[src/rtl/rpn_stack_calc.sv]
// rpn_stack_calc: parametrised Reverse Polish Notation calculator core.
// Tokens arrive on a stb/ack input handshake. Operands are pushed onto an internal stack, and
// opcodes operate on it. Results and errors leave on a stb/ack output handshake.
// Optional feature macro: RPN_MUL_EN enables opcode 2 (MUL). Without it, opcode 2 is illegal.
module rpn_stack_calc #(
  parameter int unsigned WIDTH = 8,
  parameter int unsigned DEPTH = 8
) (
  input  logic                       clk,
  input  logic                       rst,
  input  logic                       input_stb,
  input  logic [WIDTH-1:0]           input_data,
  input  logic                       is_input_operator,
  output logic                       input_ack,
  output logic                       output_stb,
  output logic [WIDTH-1:0]           output_data,
  output logic                       output_err,
  input  logic                       output_ack,
  output logic [$clog2(DEPTH+1)-1:0] depth
);

  localparam int unsigned DW = $clog2(DEPTH + 1);
  localparam int unsigned IW = $clog2(DEPTH);
  localparam logic [DW-1:0] DepthMax = DW'(DEPTH);

  localparam logic [3:0] OpAdd   = 4'd0;
  localparam logic [3:0] OpSub   = 4'd1;
`ifdef RPN_MUL_EN
  localparam logic [3:0] OpMul   = 4'd2;
`endif
  localparam logic [3:0] OpAnd   = 4'd3;
  localparam logic [3:0] OpOr    = 4'd4;
  localparam logic [3:0] OpXor   = 4'd5;
  localparam logic [3:0] OpDup   = 4'd6;
  localparam logic [3:0] OpSwap  = 4'd7;
  localparam logic [3:0] OpDrop  = 4'd8;
  localparam logic [3:0] OpPeek  = 4'd9;
  localparam logic [3:0] OpClear = 4'd10;

  typedef enum logic [1:0] {StIdle, StExec, StOut} state_e;

  state_e            state_q;
  logic [WIDTH-1:0]  tok_q;
  logic              is_op_q;
  logic              ack_q;
  logic              stb_q;
  logic              err_q;
  logic [WIDTH-1:0]  data_q;
  logic [DW-1:0]     depth_q;
  logic [WIDTH-1:0]  stack_q [DEPTH];

  logic [IW-1:0]     tos_idx, nos_idx, push_idx;
  logic [WIDTH-1:0]  tos, nos, alu;
  logic              has1, has2, full, bin_op;
  logic [3:0]        opcode;
  logic              ex_out, ex_err, ex_fire;
  logic [WIDTH-1:0]  ex_data;
  logic [DW-1:0]     depth_d;
  logic              wr0_en, wr1_en;
  logic [IW-1:0]     wr0_idx, wr1_idx;
  logic [WIDTH-1:0]  wr0_data, wr1_data;

  assign input_ack   = ack_q;
  assign output_stb  = stb_q;
  assign output_data = data_q;
  assign output_err  = err_q;
  assign depth       = depth_q;

  // The first EXEC cycle is spent in the ack pulse, so execution happens on the second.
  assign ex_fire = (state_q == StExec) && !ack_q;

  // Decode the latched token into stack writes, new depth and the result to present.
  always_comb begin
    tos_idx  = IW'(depth_q - DW'(1));
    nos_idx  = IW'(depth_q - DW'(2));
    push_idx = IW'(depth_q);
    tos      = stack_q[tos_idx];
    nos      = stack_q[nos_idx];
    has1     = depth_q >= DW'(1);
    has2     = depth_q >= DW'(2);
    full     = depth_q == DepthMax;
    opcode   = tok_q[3:0];

    bin_op = 1'b1;
    alu    = '0;
    case (opcode)
      OpAdd:   alu = nos + tos;
      OpSub:   alu = nos - tos;
`ifdef RPN_MUL_EN
      OpMul:   alu = nos * tos;
`endif
      OpAnd:   alu = nos & tos;
      OpOr:    alu = nos | tos;
      OpXor:   alu = nos ^ tos;
      default: bin_op = 1'b0;
    endcase

    ex_out   = 1'b1;
    ex_err   = 1'b0;
    ex_data  = '0;
    depth_d  = depth_q;
    wr0_en   = 1'b0;
    wr0_idx  = push_idx;
    wr0_data = '0;
    wr1_en   = 1'b0;
    wr1_idx  = nos_idx;
    wr1_data = '0;

    if (!is_op_q) begin
      if (full) begin
        ex_err = 1'b1;
      end else begin
        ex_out   = 1'b0;
        wr0_en   = 1'b1;
        wr0_data = tok_q;
        depth_d  = depth_q + DW'(1);
      end
    end else if (bin_op) begin
      if (!has2) begin
        ex_err = 1'b1;
      end else begin
        wr0_en   = 1'b1;
        wr0_idx  = nos_idx;
        wr0_data = alu;
        depth_d  = depth_q - DW'(1);
        ex_data  = alu;
      end
    end else begin
      case (opcode)
        OpDup: begin
          if (!has1 || full) begin
            ex_err = 1'b1;
          end else begin
            wr0_en   = 1'b1;
            wr0_data = tos;
            depth_d  = depth_q + DW'(1);
            ex_data  = tos;
          end
        end
        OpSwap: begin
          if (!has2) begin
            ex_err = 1'b1;
          end else begin
            wr0_en   = 1'b1;
            wr0_idx  = tos_idx;
            wr0_data = nos;
            wr1_en   = 1'b1;
            wr1_data = tos;
            ex_data  = nos;
          end
        end
        OpDrop: begin
          if (!has1) begin
            ex_err = 1'b1;
          end else begin
            depth_d = depth_q - DW'(1);
            ex_data = has2 ? nos : '0;
          end
        end
        OpPeek: begin
          if (!has1) ex_err = 1'b1;
          else       ex_data = tos;
        end
        OpClear: depth_d = '0;
        default: ex_err = 1'b1;
      endcase
    end
  end

  // Stack storage; contents need no reset because depth gates every read.
  always_ff @(posedge clk) begin
    if (!rst && ex_fire) begin
      if (wr0_en) stack_q[wr0_idx] <= wr0_data;
      if (wr1_en) stack_q[wr1_idx] <= wr1_data;
    end
  end

  // Control FSM with registered handshake outputs, depth and result.
  always_ff @(posedge clk) begin
    if (rst) begin
      state_q <= StIdle;
      tok_q   <= '0;
      is_op_q <= 1'b0;
      ack_q   <= 1'b0;
      stb_q   <= 1'b0;
      err_q   <= 1'b0;
      data_q  <= '0;
      depth_q <= '0;
    end else begin
      unique case (state_q)
        StIdle: begin
          if (input_stb) begin
            tok_q   <= input_data;
            is_op_q <= is_input_operator;
            ack_q   <= 1'b1;
            state_q <= StExec;
          end
        end
        StExec: begin
          if (ack_q) begin
            ack_q <= 1'b0;
          end else begin
            depth_q <= depth_d;
            if (ex_out) begin
              stb_q   <= 1'b1;
              data_q  <= ex_data;
              err_q   <= ex_err;
              state_q <= StOut;
            end else begin
              state_q <= StIdle;
            end
          end
        end
        StOut: begin
          if (output_ack) begin
            stb_q   <= 1'b0;
            state_q <= StIdle;
          end
        end
        default: state_q <= StIdle;
      endcase
    end
  end

endmodule

[config.mk]
export PLATFORM = ihp-sg13g2
export DESIGN_NAME = rpn_stack_calc
export DESIGN_NICKNAME = d
export VERILOG_FILES = /design/src/rtl/rpn_stack_calc.sv
export SDC_FILE = /design/constraint.sdc
export NUM_CORES = 1
export LEC_CHECK = 0
export BUFFER_PORTS_ARGS = -buffer_cell sg13g2_buf_2
export CAP_MARGIN = 20
export CORE_UTILIZATION = 50
export CTS_CLUSTER_DIAMETER = 200
export DETAILED_ROUTE_END_ITERATION = 10
export MAX_ROUTING_LAYER = Metal4
export PLACE_DENSITY = 0.68
export SETUP_SLACK_MARGIN = 0.05
export SLEW_MARGIN = 5
export SYNTH_ARGS = -nofsm -noshare
export SYNTH_HDL_FRONTEND = slang
export SYNTH_SLANG_ARGS = --single-unit
export TNS_END_PERCENT = 100
[constraint.sdc]
create_clock -name clk -period 3.05 [get_ports clk]
set_input_delay 0.915 -clock clk [delete_from_list [all_inputs] [get_ports clk]]
set_output_delay 0.915 -clock clk [all_outputs]
set_load 0.02 [all_outputs]
==> qor.yml, run 1 <==
per_instance_average_area_after_synthesis_um2: 14.0
p_per_area_nw_per_um2: 265
max-clock-path-buffers: 2
grt_pass1_vias: 7594
initial_core_util_pct: 51.7
synth_area_um2: 13400
hold_ws_ns: 0.290
worst-endpoint-required_ns: 3.21
grt_pass1_wl_mm: 53.0
grt_antenna_before_repair: 0
layout-area-overhead-vs-synth_pct: 12.0
dp_hpwl_mm: 27.5
cp_max_fo: 8
wl_metal2_mm: 15.7
timing_worst_setup_path_type: "reg2reg"
numPortBuffers: 27
clkSlewWorstSetupHoldPaths_ns: 0.03
accumulated_negative_setup_slack_ns: 0
yosys_warnings: 1
drive_above_1_share_pct: 6.62
slew-limit-headroom_pct: 76.5
cts_root_buf: "sg13g2_buf_8"
leakage_nw: 749
main_combinational_cell_family_by_area_after_synthesis: "compound AO/OA/AOI/OAI gates"
worst_clock_skew_ns: 0.00497
syn_inst: 954
drt_first_iter_violations: 675
vias_post_dr: 7726
synth_flop_cell: "sg13g2_dfrbpq_1"
clock_latency_ns: 0.30
core-area_um2: 25900
status: "finished, violations left"
hold_class: "reg2reg"
timing_worst_slew_pin_value_ns: 0.589
yosys-mux-area-fraction_pct: 9.80
period_utilization_post_route_pct: 93.7
die_y_um: 199
setup_viol: 0
metal3RoutedLength_mm: 16.4
max_rail_drop_vdd_uv: 5970
die-area_um2: 39500
rsz0062_at_grt: "false"
dr.pass1.iters: 5
synthSimpleGateAreaFrac_pct: 23.9
fmax_ghz: 0.350
hold_viol_final: 0
wire_per_inst_um: 31.4
synth_area_leaders: "sg13g2_dfrbpq_1 (33%), sg13g2_o21ai_1 (8.1%), sg13g2_mux4_1 (6.5%)"
htreeDepth: 4
die_width_um: 199
drc: 0
maximum_number_of_pins_on_one_net_before_global_route_repair: 17
synth_seq_area_share_pct: 32.9
final_antenna_net_count: 0
globalRouteOverflowTotal: 0
yosys.area_share.xor_xnor_pct: 1.30
yosys_cell_types: 37
route.metal4.wl_mm: 2.57
post-route-util_pct: 57.9
clock_tree_from_tritoncts: "built"
slew_violations: 0
share_of_yosys_cell_area_claimed_by_the_top_area_cell_type_pct: 32.9
cts_inserted_buffers: 17
gp_congestion: 0.629
tapCellCount: 0
end_kind: "register"
io_pins: 28
number_of_max_fanout_violations_in_the_final_report: 1
synth_compound_gate_area_share_pct: 24.5
violations: "max-fanout violations"
wl_mm: 34.6
critPathLaunchType: "register"
worst-endpoint-arrival_ns: 3.02
detail_route.vias_per_cell: 7.00
yosysTopAreaCell: "sg13g2_dfrbpq_1"
yosys_register_bits: 90
diodes: 0
std_cell_rows: 42
clock_sinks: 90
final.min_clock_period_ns: 2.86
maxCapViolCount: 0
layout.nets: 1112
grt_usage_pct: 16.4
## state kept, by name, summed over array words and instances, names as in the netlist
name,flops
depth,4
state_q,2
input_ack,1
output_err,1
stack_q,64
is_op_q,1
tok_q,8
output_stb,1
output_data,8
## placed cells by master (no fill, tap or decap), types with 37 or more instances in the layout
cell	netlist	final
sg13g2_nand2_1	102	102
sg13g2_o21ai_1	119	119
sg13g2_nor3_1	45	45
sg13g2_dfrbpq_1	90	90
sg13g2_nor2_1	72	72
sg13g2_a221oi_1	37	37
sg13g2_buf_1	69	93
sg13g2_a22oi_1	59	59
sg13g2_a21oi_1	72	72
sg13g2_tiehi	1	90
sg13g2_buf_2	16	40
## through the flow
stage	cell area, µm²	worst slack [ns]	cells	total power, W
6_report	15000	0.192	1103	0.00397
5_1_grt	15000	0.0504	1103	0.00411
4_1_cts	15000	0.145	1101	0.00395
3_5_place_dp	14200	0.146	1078	0.00277
3_3_place_gp	14200	0.312	1077	0.00276
2_1_floorplan	14000	0.712	1043	0.00254
## per-layer routing
layer   vias up  global-route usage, %  part of all wire [%]
Metal5        -                      -                     0
Metal4        0                  0.370                   7.4
Metal3      390                   20.2                    47
Metal2     3602                   27.6                    45
Metal1     3734                      -                     -
## cell usage after synthesis (7+ instances only)
| library cell | number |
|---|---|
| sg13g2_a21o_1 | 25 |
| sg13g2_a21oi_1 | 72 |
| sg13g2_a221oi_1 | 37 |
| sg13g2_a22oi_1 | 59 |
| sg13g2_and2_1 | 29 |
| sg13g2_and3_1 | 7 |
| sg13g2_buf_1 | 69 |
| sg13g2_buf_2 | 16 |
| sg13g2_buf_8 | 7 |
| sg13g2_dfrbpq_1 | 90 |
| sg13g2_inv_1 | 21 |
| sg13g2_mux2_1 | 24 |
| sg13g2_mux4_1 | 23 |
| sg13g2_nand2_1 | 102 |
| sg13g2_nand2b_1 | 26 |
| sg13g2_nand3_1 | 22 |
| sg13g2_nand3b_1 | 9 |
| sg13g2_nor2_1 | 72 |
| sg13g2_nor2b_1 | 19 |
| sg13g2_nor3_1 | 45 |
| sg13g2_o21ai_1 | 119 |
| sg13g2_or2_1 | 13 |
| sg13g2_xnor2_1 | 10 |
## worst max-delay path: stages, from the launching register on
cell and delay (ns):
sg13g2_dfrbpq_1 0.29, sg13g2_buf_2 0.21, sg13g2_buf_2 0.12, sg13g2_buf_1 0.20, sg13g2_buf_1 0.13, sg13g2_nand3_1 0.11, sg13g2_a221oi_1 0.23, sg13g2_or2_1 0.12
sg13g2_a221oi_1 0.11, sg13g2_o21ai_1 0.23, sg13g2_a21oi_2 0.15, sg13g2_nor4_1 0.26, sg13g2_o21ai_1 0.14, sg13g2_o21ai_1 0.11, sg13g2_buf_2 0.19, sg13g2_a221oi_1 0.11
## cell type report
| class | instances | area, µm² |
|---|---|---|
| clock inverters | 6 | 32.7 |
| inverters | 21 | 114 |
| tie cells | 90 | 653 |
| multi-input cells | 745 | 7970 |
| flip-flops and latches | 90 | 4410 |
| fillers | 1452 | 10900 |
| repair buffers | 134 | 1060 |
| clock buffers | 17 | 749 |
## path summary, 6_finish.rpt
path                    from            end  slack [ns]  depth (start not counted)
hold / removal    state_q[1]     state_q[0]        0.29                          1
setup reg to reg    depth[1]  stack_q[0][6]        0.19                         15
hold reg to reg   state_q[1]     state_q[0]        0.29                          1
setup / recovery    depth[1]  stack_q[0][6]        0.19                         15
## logic make-up (layout without fill, tap and decap cells)
kind of cell	Yosys count	after routing
XOR/XNOR	12	12
multiplexers	47	47
flip-flops	90	90
buffers and inverters	118	178
other	1	90
AO/OA/AOI/OAI	316	316
AND/OR/NAND/NOR	370	370
## timing repair
item,CTS,global route
gates resized for setup,0,2
setup endpoints to repair,0,24
setup buffers,0,2
hold buffers,0,0
## report_power, final
part	switching [W]	internal [W]
clock	0.000385	0.000791
combinational	0.000502	0.000373
sequential	0.000115	0.00180
(Power assumes the default switching activity.)
==> inputs of run 2 (changes only) <==
==> constraint.sdc (replaced) <==
create_clock -name clk -period 3.4 [get_ports clk]
set_input_delay 1.02 -clock clk [delete_from_list [all_inputs] [get_ports clk]]
set_output_delay 1.02 -clock clk [all_outputs]
set_load 0.02 [all_outputs]
==> qor.yml, run 2 (same netlist as run 1, synthesis figures left out) <==
initial_core_util_pct: 51.7
leakage_nw: 756
post-route-util_pct: 57.1
timing.critical_path.slowest_stage_cell: "sg13g2_a221oi_1"
post-cts-setup-buffer-count: 0
numPortBuffers: 27
drive_above_1_share_pct: 5.64
die_width_um: 199
rsz0062_at_grt: "false"
grt_pass1_wl_mm: 51.2
globalRouteOverflowTotal: 0
end_kind: "register"
worst_clock_skew_ns: 0.00988
tapCellCount: 0
gp_congestion: 0.650
hold_viol_final: 0
largest_register_by_flop_count: "stack_q"
seq_area_um2: 4410
slew_violations: 0
layout-area-overhead-vs-synth_pct: 10.6
max_rail_drop_vdd_uv: 4230
grt_antenna_before_repair: 0
comb_power_share_pct: 21.5
timing_worst_slew_pin_value_ns: 0.676
max-clock-path-buffers: 2
internal_power_w: 0.00264
worst-endpoint-arrival_ns: 3.24
htreeDepth: 4
maximum_number_of_pins_on_one_net_before_global_route_repair: 17
status: "finished, violations left"
worstPathCellList: "buf_1 > buf_1 > mux2_1 > a221oi_1 > and2_1 > a221oi_1 > o21ai_1 > a21oi_2 > nor4_1 > nor2_1 > a221oi_1 > buf_1 > o21ai_1"
part_of_the_power_in_the_clock_network_pct: 30.0
critPathLaunchType: "register"
io_pins: 28
timing_worst_setup_path_type: "reg2reg"
cts_inserted_buffers: 17
maxCapViolCount: 0
largest_reg_flops: 64
cts-resized-gates: 0
layout.nets: 1091
grt_pass1_vias: 7393
number_of_max_fanout_violations_in_the_final_report: 1
drc: 0
worst_path_largest_cell_delay_ns: 0.37
clock_tree_from_tritoncts: "built"
most_frequent_cells_in_the_layout: "sg13g2_o21ai_1 (119), sg13g2_nand2_1 (102), sg13g2_dfrbpq_1 (90), sg13g2_tiehi (90), sg13g2_buf_1 (84)"
postCtsHoldBufs: 0
vias_post_dr: 7573
diodes: 0
final.fill_count: 1465
die_y_um: 199
netSwitchingFraction_pct: 25.3
final_antenna_net_count: 0
cells_on_worst_reg2reg_path: 13
rr_startpoint: "depth[1]"
clkSlewWorstSetupHoldPaths_ns: 0.03
power.share.sequential_pct: 48.5
worst-endpoint-required_ns: 3.57
clock_latency_ns: 0.31
fmax_ghz: 0.326
dp_hpwl_mm: 26.8
period_utilization_post_route_pct: 90.1
cp_max_fo: 8
crit_start: "depth[1]"
multiInputGateArea_um2: 7970
p_per_area_nw_per_um2: 239
worst_setup_path_endpoint: "stack_q[0][7]"
cts_root_buf: "sg13g2_buf_8"
dr.pass1.iters: 5
grt_usage_pct: 15.9
core-area_um2: 25900
total_switching_power_w: 0.000897
timing.reg2reg.setup_slack_ns: 0.34
hold_class: "reg2reg"
final.min_clock_period_ns: 3.06
violations: "max-fanout violations"
die-area_um2: 39500
reg2reg_to: "stack_q[0][7]"
slew-limit-headroom_pct: 73.0
detail_route.vias_per_cell: 7.00
mostFrequentLayoutCell: "sg13g2_o21ai_1"
drt_first_iter_violations: 597
clock_sinks: 90
accumulated_negative_setup_slack_ns: 0
setup_viol: 0
std_cell_rows: 42
wl_mm: 33.8
wire_per_inst_um: 31.3
[run 2: power by group through the flow]
stage / Sequential (W) / Clock, W / Combinational, W
2_1_floorplan: 0.00168 / 0 / 0.000603
3_3_place_gp: 0.00173 / 0 / 0.000731
3_5_place_dp: 0.00173 / 0 / 0.000737
4_1_cts: 0.00171 / 0.00108 / 0.000741
5_1_grt: 0.00173 / 0.00112 / 0.000826
6_report: 0.00172 / 0.00106 / 0.000761
[run 2: layout make-up]
type                       count  share of cell area [%]
tie                           90                    4.41
timing repair buffer         113                    5.90
sequential                    90                    29.8
clock buffer                  17                    5.06
clock inverter                 6                   0.221
inverter                      21                   0.772
multi-input combinational    745                    53.9
[run 2: how the worst min path moves through the flow]
stage                     from    endpoint  slack [ns]  cells past startpoint
finish              state_q[1]  state_q[0]        0.28                      1
global route        state_q[1]  state_q[0]        0.31                      1
CTS                 state_q[1]  state_q[0]        0.29                      1
detailed placement  state_q[1]  state_q[0]        0.28                      1
global placement    state_q[1]  state_q[0]        0.28                      1
floorplan           state_q[1]  state_q[0]        0.26                      1
[run 2: stage by stage]
stage	total power (W)	hold WS [ns]	setup WS, ns	instances	cell area (µm²)
final	0.00354	0.284	0.336	1082	14800
after global routing	0.00367	0.305	0.169	1082	14800
after CTS	0.00353	0.291	0.418	1082	14800
after detailed placement	0.00246	0.282	0.397	1059	14000
after global placement	0.00246	0.277	0.409	1059	14000
after floorplan	0.00228	0.260	1.01	1043	14000
[run 2: critical path, delay by kind of cell (launching register included)]
kind	cells	cell delay [ns]
flops	1	0.25
buf+inv	3	0.71
compound gates	6	1.22
mux	1	0.25
simple gates	3	0.48
[run 2: per-layer routing]
layer | wire (µm) | global-route usage [%] | vias up
Metal4 | 2530 | 1.35 | 0
Metal3 | 15800 | 19.2 | 332
Metal5 | 0 | - | -
Metal1 | - | - | 3690
Metal2 | 15500 | 26.2 | 3551
